[config.mk]
export PLATFORM = ihp-sg13g2
export DESIGN_NAME = dot_matrix_scanner
export DESIGN_NICKNAME = d
export VERILOG_FILES = /design/src/rtl/dot_matrix_scanner.sv
export SDC_FILE = /design/constraint.sdc
export NUM_CORES = 1
export LEC_CHECK = 0
export BUFFER_PORTS_ARGS = -buffer_cell sg13g2_buf_2
export CAP_MARGIN = 10
export CORE_UTILIZATION = 40
export CTS_CLUSTER_SIZE = 4
export DETAILED_ROUTE_END_ITERATION = 7
export PLACE_DENSITY = 0.61
export SLEW_MARGIN = 20
export SYNTH_ARGS = -nofsm -noshare
export SYNTH_HDL_FRONTEND = slang
export SYNTH_SLANG_ARGS = --single-unit
export TNS_END_PERCENT = 30
[constraint.sdc]
create_clock -name clk_in -period 1.8 [get_ports clk_in]
set_clock_uncertainty 0.1 [all_clocks]
set_input_delay 0.18 -clock clk_in [delete_from_list [all_inputs] [get_ports clk_in]]
set_output_delay 0.18 -clock clk_in [all_outputs]
set_load 0.05 [all_outputs]
[src/rtl/dot_matrix_scanner.sv]
// Row-scan driver for bicolour (R/G) LED dot matrices.
// A frame is double-buffered: the content source writes a shadow buffer with a
// valid/ready handshake, and the shadow is promoted to the displayed (active)
// buffer only at a frame boundary. Brightness is latched at the same point, so
// content and brightness never change partway through a frame.
//
// Each row slot is BLANK_CYC all-off cycles followed by 2**PWM_BITS show cycles.
// During the show cycles a colour is lit while pwm_cnt < brightness.
//
//   state   | meaning
//   --------+-------------------------------------------------------------
//   S_IDLE  | scan parked, display blanked (enable low or just out of reset)
//   S_BLANK | ghost-blanking gap at the start of a row slot, all rows off
//   S_SHOW  | selected row driven, columns PWM-gated by latched brightness
//
// All outputs are registered and show the state of the previous cycle, except
// that enable=0 blanks the outputs on the very next cycle.

module dot_matrix_scanner #(
  parameter int ROWS           = 8,
  parameter int COLS           = 8,
  parameter int PWM_BITS       = 3,
  parameter int BLANK_CYC      = 1,
  parameter int ROW_ACTIVE_LOW = 1
) (
  input  logic                  clk_in,
  input  logic                  rst_n,
  input  logic                  enable,
  input  logic [ROWS*COLS-1:0]  frame_R,
  input  logic [ROWS*COLS-1:0]  frame_G,
  input  logic                  load_req,
  output logic                  load_ready,
  input  logic [PWM_BITS-1:0]   bright_R,
  input  logic [PWM_BITS-1:0]   bright_G,
  output logic [ROWS-1:0]       ROW,
  output logic [COLS-1:0]       R_COL,
  output logic [COLS-1:0]       G_COL,
  output logic                  frame_start
);

  localparam int RW = (ROWS > 1) ? $clog2(ROWS) : 1;
  localparam int BW = (BLANK_CYC > 1) ? $clog2(BLANK_CYC) : 1;

  localparam logic [RW-1:0]       ROW_LAST   = RW'(ROWS - 1);
  localparam logic [BW-1:0]       BLANK_LAST = BW'(BLANK_CYC - 1);
  localparam logic [PWM_BITS-1:0] PWM_LAST   = {PWM_BITS{1'b1}};
  // Idle level of the row lines; XOR with a one-hot select gives the driven pattern.
  localparam logic [ROWS-1:0]     ROW_OFF    = {ROWS{(ROW_ACTIVE_LOW != 0)}};

  typedef enum logic [1:0] {
    S_IDLE  = 2'd0,
    S_BLANK = 2'd1,
    S_SHOW  = 2'd2
  } state_t;

  state_t                r_state;
  state_t                w_state_nxt;
  logic [RW-1:0]         r_row;
  logic [RW-1:0]         w_row_nxt;
  logic [BW-1:0]         r_blank_cnt;
  logic [BW-1:0]         w_blank_nxt;
  logic [PWM_BITS-1:0]   r_pwm_cnt;
  logic [PWM_BITS-1:0]   w_pwm_nxt;
  logic                  w_frame_edge;

  logic [ROWS*COLS-1:0]  r_act_R;
  logic [ROWS*COLS-1:0]  r_act_G;
  logic [ROWS*COLS-1:0]  r_shd_R;
  logic [ROWS*COLS-1:0]  r_shd_G;
  logic                  r_pending;
  logic                  w_pending_nxt;
  logic                  w_accept;
  logic [PWM_BITS-1:0]   r_br_R;
  logic [PWM_BITS-1:0]   r_br_G;

  logic [ROWS-1:0]       w_row_hot;
  logic [COLS-1:0]       w_row_R;
  logic [COLS-1:0]       w_row_G;

  logic                  r_load_ready;
  logic [ROWS-1:0]       r_row_o;
  logic [COLS-1:0]       r_r_col;
  logic [COLS-1:0]       r_g_col;
  logic                  r_frame_start;
  logic [ROWS-1:0]       w_row_o;
  logic [COLS-1:0]       w_r_col;
  logic [COLS-1:0]       w_g_col;
  logic                  w_frame_start;

  // Scan state and counters.
  always_ff @(posedge clk_in or negedge rst_n) begin
    if (!rst_n) begin
      r_state     <= S_IDLE;
      r_row       <= '0;
      r_blank_cnt <= '0;
      r_pwm_cnt   <= '0;
    end else begin
      r_state     <= w_state_nxt;
      r_row       <= w_row_nxt;
      r_blank_cnt <= w_blank_nxt;
      r_pwm_cnt   <= w_pwm_nxt;
    end
  end

  // Next scan state; flags the frame edge where buffers and brightness may update.
  always_comb begin
    w_state_nxt  = r_state;
    w_row_nxt    = r_row;
    w_blank_nxt  = r_blank_cnt;
    w_pwm_nxt    = r_pwm_cnt;
    w_frame_edge = 1'b0;
    if (!enable) begin
      w_state_nxt = S_IDLE;
      w_row_nxt   = '0;
      w_blank_nxt = '0;
      w_pwm_nxt   = '0;
    end else begin
      case (r_state)
        S_IDLE: begin
          // Starting a scan counts as a frame edge so a pending frame shows at once.
          w_state_nxt  = S_BLANK;
          w_row_nxt    = '0;
          w_blank_nxt  = '0;
          w_pwm_nxt    = '0;
          w_frame_edge = 1'b1;
        end
        S_BLANK: begin
          if (r_blank_cnt == BLANK_LAST) begin
            w_state_nxt = S_SHOW;
            w_blank_nxt = '0;
          end else begin
            w_blank_nxt = r_blank_cnt + 1'b1;
          end
        end
        S_SHOW: begin
          if (r_pwm_cnt == PWM_LAST) begin
            w_state_nxt = S_BLANK;
            w_pwm_nxt   = '0;
            if (r_row == ROW_LAST) begin
              w_row_nxt    = '0;
              w_frame_edge = 1'b1;
            end else begin
              w_row_nxt = r_row + 1'b1;
            end
          end else begin
            w_pwm_nxt = r_pwm_cnt + 1'b1;
          end
        end
        default: begin
          w_state_nxt = S_IDLE;
          w_row_nxt   = '0;
          w_blank_nxt = '0;
          w_pwm_nxt   = '0;
        end
      endcase
    end
  end

  // Handshake: a pending frame blocks new loads until it is promoted.
  always_comb begin
    w_accept      = load_req & r_load_ready;
    w_pending_nxt = r_pending;
    if (w_frame_edge && r_pending) begin
      w_pending_nxt = 1'b0;
    end else if (w_accept) begin
      w_pending_nxt = 1'b1;
    end
  end

  // Shadow capture, promotion to active and brightness latch.
  always_ff @(posedge clk_in or negedge rst_n) begin
    if (!rst_n) begin
      r_shd_R      <= '0;
      r_shd_G      <= '0;
      r_act_R      <= '0;
      r_act_G      <= '0;
      r_br_R       <= '0;
      r_br_G       <= '0;
      r_pending    <= 1'b0;
      r_load_ready <= 1'b1;
    end else begin
      if (w_accept) begin
        r_shd_R <= frame_R;
        r_shd_G <= frame_G;
      end
      if (w_frame_edge) begin
        if (r_pending) begin
          r_act_R <= r_shd_R;
          r_act_G <= r_shd_G;
        end
        r_br_R <= bright_R;
        r_br_G <= bright_G;
      end
      r_pending    <= w_pending_nxt;
      r_load_ready <= ~w_pending_nxt;
    end
  end

  // Row one-hot and the current row's slice of the active buffers.
  always_comb begin
    w_row_hot = '0;
    w_row_R   = '0;
    w_row_G   = '0;
    for (int r = 0; r < ROWS; r++) begin
      if (r_row == RW'(r)) begin
        w_row_hot[r] = 1'b1;
        w_row_R      = r_act_R[r*COLS +: COLS];
        w_row_G      = r_act_G[r*COLS +: COLS];
      end
    end
  end

  // Pin values for the next cycle; enable low blanks immediately.
  always_comb begin
    w_row_o       = ROW_OFF;
    w_r_col       = '0;
    w_g_col       = '0;
    w_frame_start = 1'b0;
    if (enable) begin
      if (r_state == S_SHOW) begin
        w_row_o = w_row_hot ^ ROW_OFF;
        w_r_col = w_row_R & {COLS{(r_pwm_cnt < r_br_R)}};
        w_g_col = w_row_G & {COLS{(r_pwm_cnt < r_br_G)}};
      end
      if ((r_state == S_BLANK) && (r_row == '0) && (r_blank_cnt == '0)) begin
        w_frame_start = 1'b1;
      end
    end
  end

  // Output registers.
  always_ff @(posedge clk_in or negedge rst_n) begin
    if (!rst_n) begin
      r_row_o       <= ROW_OFF;
      r_r_col       <= '0;
      r_g_col       <= '0;
      r_frame_start <= 1'b0;
    end else begin
      r_row_o       <= w_row_o;
      r_r_col       <= w_r_col;
      r_g_col       <= w_g_col;
      r_frame_start <= w_frame_start;
    end
  end

  assign load_ready  = r_load_ready;
  assign ROW         = r_row_o;
  assign R_COL       = r_r_col;
  assign G_COL       = r_g_col;
  assign frame_start = r_frame_start;

endmodule

==> results of run 1 <==
## synthesized netlist by cell type, types with 3 or more instances
cell type  number  share of area
dfrbpq_1      297           0.64
mux2_1        279           0.22
inv_1          20         0.0048
buf_1          18         0.0057
mux4_1         18          0.030
and2_1         16         0.0063
nor2_1         16         0.0051
buf_16         15          0.030
o21ai_1        14         0.0055
a21oi_1        13         0.0051
buf_2          13         0.0051
a221oi_1       12         0.0076
a22oi_1        12         0.0057
nand2_1        12         0.0038
nor2b_1        12         0.0048
nor3_1         12         0.0048
nand2b_1        6         0.0024
a21o_1          5         0.0028
and3_1          4         0.0022
nand3_1         4         0.0016
buf_8           3         0.0031
## registers in the layout (all words and copies together), names as in the netlist, 8 cells and up
name	flops
R_COL	8
r_shd_G	64
r_act_G	64
r_shd_R	64
G_COL	8
r_act_R	64
ROW	8
## metrics by stage
step / hold slack [ns] / power [mW] / cells / cell area [sq um]
2_1_floorplan: 0.177 / 16.7 / 816 / 22900
3_3_place_gp: 0.203 / 17.7 / 1061 / 24600
3_5_place_dp: 0.205 / 17.7 / 1061 / 24600
4_1_cts: 0.0714 / 28.4 / 1296 / 31200
5_1_grt: 0.0762 / 29.2 / 1296 / 31200
6_report: 0.0790 / 28.2 / 1296 / 31200
## layer usage
| metal | GRT usage | up-vias | wire, um |
|---|---|---|---|
| Metal5 | 0 | - | 0 |
| Metal4 | 0.00175 | 0 | 544 |
| Metal3 | 0.128 | 47 | 20400 |
| Metal2 | 0.166 | 3412 | 21400 |
| Metal1 | - | 4178 | - |
## worst max-delay path, stage by stage (launching register included)
cell and delay [ns]:
dfrbpq_1 0.24, and3_2 0.19, nand3_1 0.16, a21oi_2 0.16
buf_8 0.12, buf_2 0.14, buf_2 0.17, mux2_1 0.18
## worst paths after layout
kind / cells past startpoint / from / end / slack, ns
max reg2reg: 7 / r_pwm_cnt[0] / r_act_G[14] / 0.22
min: 2 / rst_n / r_shd_R[42] / 0.08
max: 7 / r_pwm_cnt[0] / r_act_G[14] / 0.22
min reg2reg: 1 / r_shd_R[33] / r_act_R[33] / 0.21
min in group clk_in: 1 / r_shd_R[33] / r_act_R[33] / 0.21
max in group asynchronous: 4 / rst_n / r_shd_G[0] / 1.04
## cell families after synthesis
group,count (synthesis)
mux,297
flops,297
simple gates,92
buf+inv,70
compound gates,58
xor+xnor,2
## layout make-up
type | count | area (sq um)
fillers | 2681 | 24900
flip-flops and latches | 297 | 14500
multi-input cells | 449 | 7240
repair buffers | 431 | 4880
clock buffers | 97 | 4380
inverters | 20 | 109
clock inverters | 2 | 12.7
## power by group through the flow
stage          sequential, mW  clock, mW  combinational (mW)
2_1_floorplan            13.7          0                3.00
3_3_place_gp             14.2          0                3.51
3_5_place_dp             14.2          0                3.55
4_1_cts                  14.1       10.5                3.75
5_1_grt                  14.4       10.8                4.03
6_report                 14.1       10.4                3.72
## repair_timing
action                                 CTS  global route
setup buffers                            0             0
endpoints found under the hold margin  144             0
hold buffers                           136             0
==> flow_summary.yaml, run 1 <==
run_status:
  status: "finished with violations"
  violations: "fanout limit"
power:
  leakagePower_nw: 1890
  combPwrFrac: 0.132
  p_sw_mw: 4.93
  power_density_nw_per_um2: 906
  internal_power_mw: 23.3
  ir_drop_mv: 12.1
  seq_power_share: 0.498
  swShare: 0.175
  power.share.clock: 0.370
worst_setup_path:
  cp.required_ns: 1.97
  cp_data_arrival_time_ns: 1.75
  start_kind: "flop"
  worstPathMaxFanout: 8
  critPathKind: "flop to flop"
  cp-end-kind: "flop"
timing:
  fin_tns_setup_ns: 0
  slew_violations: 0
  drv_fanout: 1
  max_clock_freq_mhz: 634
  fin_ws_ns: 0.222
  finalCritPeriodShare: 0.877
  worstMarginPinSlew_ns: 0.480
  grt_setup_unrepaired: "no"
  fin_crit_ns: 1.58
  hold_viol_final: 0
  setup_viol: 0
  slew_headroom: 0.809
finish:
  synthToLayoutAreaGrowth_pct: 36.0
  finish.utilization: 0.556
  nets: 1429
  drive_gt1_frac: 0.234
  layout_commonest_cell: "dfrbpq_1"
  n_antenna_cell: 0
  final_cell_mix: "dfrbpq_1 (297), mux2_1 (279), buf_2 (187), dlygate4sd3_1 (136), buf_16 (96)"
min_path:
  hp-class: "input port to asynchronous set/reset pin"
logic_synthesis:
  yosys.area_share.xor_xnor: 0.00127
  ys_seq_area_frac: 0.635
  syn_area_per_cell_sq_um: 28.1
  synth_warnings: 1
  synthesis.nets: 954
  ys_seq_elements: 297
  ys.flop_type: "dfrbpq_1"
  synth_comb_area_leader: "multiplexers"
  yosysUniqueCellTypes: 32
  synthSimpleGateAreaFrac: 0.0358
  syn_area_sq_um: 22900
  synthMuxAreaShare: 0.251
  netlist_instances: 816
  synth_compound_area_frac: 0.0280
drt:
  via_per_inst: 5.89
  remaining_drc_errors: 0
  ant_nets: 0
  routed_wl_um: 42300
  drt_first_pass_iters: 4
  wl_per_cell_um: 32.6
  drt_iter0_markers: 328
  vias: 7637
placed_design:
  post-place-ws_ns: 0.232
  io_buffers: 163
  place_congestion: 0.514
  dp.final_hpwl_um: 31300
flow_run:
  cap_viol_max_count: 0
clock_tree:
  clock-sinks: 297
  ctsLongestPathBuffers: 3
  clk_latency_ns: 0.40
  h-tree-depth: 4
  cts_tree: "built"
  clkTransAtPathRegs_ns: 0.02
  root_buffer: "buf_8"
  numCtsBuffers: 92
  cts.repair.resized: 0
floorplan:
  rows: 62
  die_h_um: 274
  num_io_pins: 164
  n_tap_cell: 0
  start_util: 0.409
  die_width_um: 274
  fp.coreArea_sq_um: 56000
  die_area_sq_um: 75300
global_route:
  grt_use_total: 0.0732
  grt-ovfl-total: 0
  grt_max_degree: 17
  antenna_found_initial: 0
  grt_pass1_wl_um: 63500
  grt_pass1_vias: 8775
Note: power is estimated with default switching activity, not from simulation.
==> inputs of run 2 (changes only) <==
--- a/config.mk
+++ b/config.mk
@@ -7,10 +7,12 @@
 export LEC_CHECK = 0
 export BUFFER_PORTS_ARGS = -buffer_cell sg13g2_buf_2
 export CAP_MARGIN = 10
+export CELL_PAD_IN_SITES_DETAIL_PLACEMENT = 1
+export CELL_PAD_IN_SITES_GLOBAL_PLACEMENT = 1
 export CORE_UTILIZATION = 40
 export CTS_CLUSTER_SIZE = 4
 export DETAILED_ROUTE_END_ITERATION = 7
-export PLACE_DENSITY = 0.61
+export PLACE_DENSITY = 0.69
 export SLEW_MARGIN = 20
 export SYNTH_ARGS = -nofsm -noshare
 export SYNTH_HDL_FRONTEND = slang
==> flow_summary.yaml, run 2 (synthesis gave the netlist of run 1 again) <==
clock_tree:
  ctsLongestPathBuffers: 3
  h-tree-depth: 4
  postCtsSetupBuffers: 0
  clk_latency_ns: 0.39
  root_buffer: "buf_8"
  numCtsBuffers: 92
  cts.repair.resized: 0
  clock-sinks: 297
  clkTransAtPathRegs_ns: 0.02
  cts_tree: "built"
timing:
  grt_setup_unrepaired: "no"
  drv_fanout: 1
  setup_viol: 0
  fin_tns_setup_ns: 0
  hold_ws_ns: 0.118
  hold_viol_final: 0
  slew_violations: 0
  worstMarginPinSlew_ns: 0.474
  slew_headroom: 0.811
  finalCritPeriodShare: 0.910
  fin_crit_ns: 1.64
  max_clock_freq_mhz: 611
drt:
  route.metal4.wl_um: 440
  wl_metal2_um: 24700
  remaining_drc_errors: 0
  via_per_inst: 6.18
  routed_wl_um: 46900
  top_layer: "Metal4"
  drt_first_pass_iters: 4
  drt_iter0_markers: 311
  vias: 7983
  wl_metal3_um: 21700
  wl_per_cell_um: 36.3
  ant_nets: 0
worst_setup_path:
  start_kind: "flop"
  slowest_delay_ns: 0.25
  worst_path_most_repeated_cell: "buf_1"
  worstPathMaxFanout: 8
  cp_data_arrival_time_ns: 1.78
  critPathKind: "flop to flop"
  crit_chain: "buf_1 > buf_1 > buf_1 > and3_1 > a21o_1 > a22oi_1 > a221oi_1"
  crit_slowest_cell: "buf_1"
  cp.required_ns: 1.95
  cp-end-kind: "flop"
global_route:
  grt_use_total: 0.0814
  grt-ovfl-total: 0
  grt_pass1_wl_um: 70400
  antenna_found_initial: 0
  grt_pass1_vias: 9319
  grt_max_degree: 17
power:
  swShare: 0.181
  seq_power_share: 0.498
  combPwrFrac: 0.134
  power.share.clock: 0.368
  internal_power_mw: 23.3
  ir_drop_mv: 10.2
  leakagePower_nw: 1790
  p_sw_mw: 5.15
  power_density_nw_per_um2: 915
placed_design:
  placed_cells: 1057
  place_congestion: 0.499
  dp.final_hpwl_um: 33800
  io_buffers: 163
floorplan:
  n_tap_cell: 0
  rows: 62
  num_io_pins: 164
  die_area_sq_um: 75300
  start_util: 0.409
  fp.coreArea_sq_um: 56000
  die_width_um: 274
  die_h_um: 274
flow_run:
  cap_viol_max_count: 0
run_status:
  status: "finished with violations"
  violations: "fanout limit"
finish:
  drive_gt1_frac: 0.224
  fillers: 3023
  final_cell_mix: "dfrbpq_1 (297), mux2_1 (279), buf_2 (179), dlygate4sd3_1 (136), buf_1 (104)"
  layout_commonest_cell: "dfrbpq_1"
  instances_no_fill: 1292
  nets: 1425
  n_antenna_cell: 0
  synthToLayoutAreaGrowth_pct: 35.5
min_path:
  hp-class: "input port to asynchronous set/reset pin"
-- run 2: cell count changes in the layout (fill, tap and decap cells not counted) --
cell,delta
buf_4,-1
buf_2,-8
buf_8,-4
buf_1,+9
-- run 2: final timing paths --
kind / slack, ns / cells after the start / from / endpoint
min: 0.12 / 2 / rst_n / r_act_G[22]
min reg2reg: 0.21 / 1 / r_shd_R[60] / r_act_R[60]
max: 0.16 / 7 / r_row[1] / R_COL[4]
min in group clk_in: 0.21 / 1 / r_shd_R[60] / r_act_R[60]
max reg2reg: 0.16 / 7 / r_row[1] / R_COL[4]
max in group asynchronous: 1.03 / 4 / rst_n / R_COL[4]
-- run 2: metal layers --
| layer | up-vias | global-route usage |
|---|---|---|
| Metal1 | 4164 | - |
| Metal2 | 3755 | 0.196 |
| Metal3 | 64 | 0.136 |
| Metal4 | 0 | 0 |
| Metal5 | - | 0 |
-- run 2: metrics by stage --
| stage | setup slack, ns | total power, mW | cell area [sq um] | util |
|---|---|---|---|---|
| final | 0.163 | 28.4 | 31000 | 0.554 |
| after floorplan | 0.481 | 16.7 | 22900 | - |
| after CTS | 0.171 | 28.5 | 31000 | 0.554 |
| after global routing | 0.0659 | 29.4 | 31000 | 0.554 |
| after detailed placement | 0.177 | 17.8 | 24400 | 0.436 |
| after global placement | 0.217 | 17.7 | 24400 | 0.436 |
-- run 2: critical path, delay by kind of cell, from the launching register on --
kind	cells	cell delay (ns)
AO/OA/AOI/OAI	3	0.28
flip-flops	1	0.20
AND/OR/NAND/NOR	1	0.17
buffers and inverters	3	0.73
-- run 2: area by class of cell --
type	count	area, sq um	share of cell area
multi-input combinational	449	7240	0.233
clock inverter	2	12.7	0.000409
inverter	20	109	0.00351
sequential	297	14500	0.469
clock buffer	97	4380	0.141
timing repair buffer	427	4760	0.153
-- run 2: power groups by stage --
| stage | Clock (mW) | Combinational (mW) | Sequential [mW] |
|---|---|---|---|
| 3_5_place_dp | 0 | 3.59 | 14.2 |
| 5_1_grt | 10.8 | 4.12 | 14.4 |
| 3_3_place_gp | 0 | 3.50 | 14.2 |
| 2_1_floorplan | 0 | 3.00 | 13.7 |
| 6_report | 10.5 | 3.80 | 14.1 |
| 4_1_cts | 10.5 | 3.81 | 14.2 |
-- run 2: timing repair --
item / CTS / global route
hold buffers: 136 / 0
endpoints found under the setup margin: 0 / 0
endpoints found under the hold margin: 144 / 0
==> inputs of run 3 (changes only) <==
--- a/config.mk
+++ b/config.mk
@@ -6,13 +6,13 @@
 export NUM_CORES = 1
 export LEC_CHECK = 0
 export BUFFER_PORTS_ARGS = -buffer_cell sg13g2_buf_2
-export CAP_MARGIN = 10
+export CAP_MARGIN = 20
 export CELL_PAD_IN_SITES_DETAIL_PLACEMENT = 1
 export CELL_PAD_IN_SITES_GLOBAL_PLACEMENT = 1
 export CORE_UTILIZATION = 40
 export CTS_CLUSTER_SIZE = 4
 export DETAILED_ROUTE_END_ITERATION = 7
-export PLACE_DENSITY = 0.69
+export PLACE_DENSITY_LB_ADDON = 0.1
 export SLEW_MARGIN = 20
 export SYNTH_ARGS = -nofsm -noshare
 export SYNTH_HDL_FRONTEND = slang
==> flow_summary.yaml, run 3 (synthesis gave the netlist of run 1 again) <==
run_status:
  status: "finished with violations"
  violations: "fanout limit"
global_route:
  antenna_found_initial: 0
  grt_pass1_wl_um: 68400
  grt_max_degree: 17
  grt_use_total: 0.0791
  grt_pass1_vias: 9213
  grt-ovfl-total: 0
worst_setup_path:
  critPathKind: "flop to flop"
  cp.required_ns: 1.97
  slowest_delay_ns: 0.25
  worst_path_most_repeated_cell: "buf_2"
  rr_endpoint: "r_act_R[20]"
  crit_chain: "and3_2 > nand3_1 > a21oi_2 > buf_8 > buf_2 > buf_2 > mux2_1"
  crit_slowest_cell: "dfrbpq_1"
  r2r_slack_ns: 0.18
  rr_worst_depth: 7
  start_kind: "flop"
  worstPathMaxFanout: 8
  cp-end-kind: "flop"
  cp_data_arrival_time_ns: 1.79
  reg2reg_from: "r_pwm_cnt[0]"
drt:
  routed_wl_um: 45500
  wl_per_cell_um: 35.1
  ant_nets: 0
  drt_iter0_markers: 236
  via_per_inst: 6.07
  drt_first_pass_iters: 4
  remaining_drc_errors: 0
  vias: 7864
floorplan:
  die_area_sq_um: 75300
  rows: 62
  fp.coreArea_sq_um: 56000
  num_io_pins: 164
  n_tap_cell: 0
  start_util: 0.409
  die_width_um: 274
  die_h_um: 274
min_path:
  hp-class: "flop to flop"
  hold_depth: 1
  worstHoldStart: "r_shd_R[25]"
  holdPathEnd: "r_act_R[25]"
timing:
  slew_headroom: 0.798
  fin_crit_ns: 1.62
  drv_fanout: 1
  setup_viol: 0
  worstMarginPinSlew_ns: 0.507
  hold_viol_final: 0
  grt_setup_unrepaired: "no"
  max_clock_freq_mhz: 617
  fin_tns_setup_ns: 0
  fin_ws_ns: 0.180
  slew_violations: 0
  finalCritPeriodShare: 0.900
finish:
  synthToLayoutAreaGrowth_pct: 36.1
  drive_gt1_frac: 0.239
  nets: 1428
  layout_commonest_cell: "dfrbpq_1"
  multi_input_area_sq_um: 7240
  final_cell_mix: "dfrbpq_1 (297), mux2_1 (279), buf_2 (190), dlygate4sd3_1 (137), buf_16 (96)"
  n_antenna_cell: 0
  fillers: 3017
  instances_no_fill: 1295
  seq_area_sq_um: 14500
placed_design:
  io_buffers: 163
  placed_cells: 1059
  dp.final_hpwl_um: 33500
  post-place-ws_ns: 0.181
  place_congestion: 0.509
clock_tree:
  numCtsBuffers: 92
  clock-sinks: 297
  postCtsSetupBuffers: 0
  postCtsHoldBufs: 137
  clk_latency_ns: 0.39
  cts_tree: "built"
  ctsLongestPathBuffers: 3
  clkTransAtPathRegs_ns: 0.02
  root_buffer: "buf_8"
  h-tree-depth: 4
  cts.repair.resized: 0
power:
  power_density_nw_per_um2: 907
  ir_drop_mv: 9.79
  leakagePower_nw: 1790
  fin_total_pwr_mw: 28.3
flow_run:
  cap_viol_max_count: 0
==> run 3: worst max path at each step <==
stage	from	endpoint	slack, ns	depth (start not counted)
6_report	r_pwm_cnt[0]	r_act_R[20]	0.18	7
5_1_grt	r_row[0]	R_COL[1]	0.03	6
4_1_cts	r_row[0]	R_COL[1]	0.16	6
3_5_place_dp	r_row[0]	R_COL[0]	0.18	6
3_3_place_gp	r_row[1]	R_COL[3]	0.20	6
2_1_floorplan	r_pwm_cnt[0]	r_act_G[0]	0.48	7
==> run 3: critical path, delay by kind of cell (launching register included) <==
family | cells | cell delay [ns]
buf+inv | 3 | 0.45
simple gates | 2 | 0.36
compound gates | 1 | 0.14
mux | 1 | 0.18
flops | 1 | 0.25
==> run 3: final cells by class <==
type                       instances  area share
timing repair buffer             430       0.157
clock inverter                     2    0.000407
multi-input combinational        449       0.232
inverter                          20     0.00349
sequential                       297       0.467
clock buffer                      97       0.140
==> run 3: metrics by stage <==
stage | util | hold WS (ns) | area, sq um
global placement | 0.438 | 0.205 | 24600
finish | 0.557 | 0.207 | 31200
detailed placement | 0.438 | 0.207 | 24600
floorplan | - | 0.177 | 22900
global route | 0.557 | 0.202 | 31200
CTS | 0.557 | 0.202 | 31200
==> run 3: routing by layer <==
layer,vias to the layer above,GRT usage,wire length [um],share of wire
Metal1,4161,-,-,-
Metal2,3638,0.184,23500,0.52
Metal3,60,0.136,21700,0.48
Metal4,5,0,287,0.0063
Metal5,-,0,21,0.00046
==> run 3: power breakdown <==
group	total [mW]	switching (mW)	internal, mW
clock	10.5	2.71	7.75
sequential	14.1	1.09	13.0
combinational	3.78	1.20	2.58
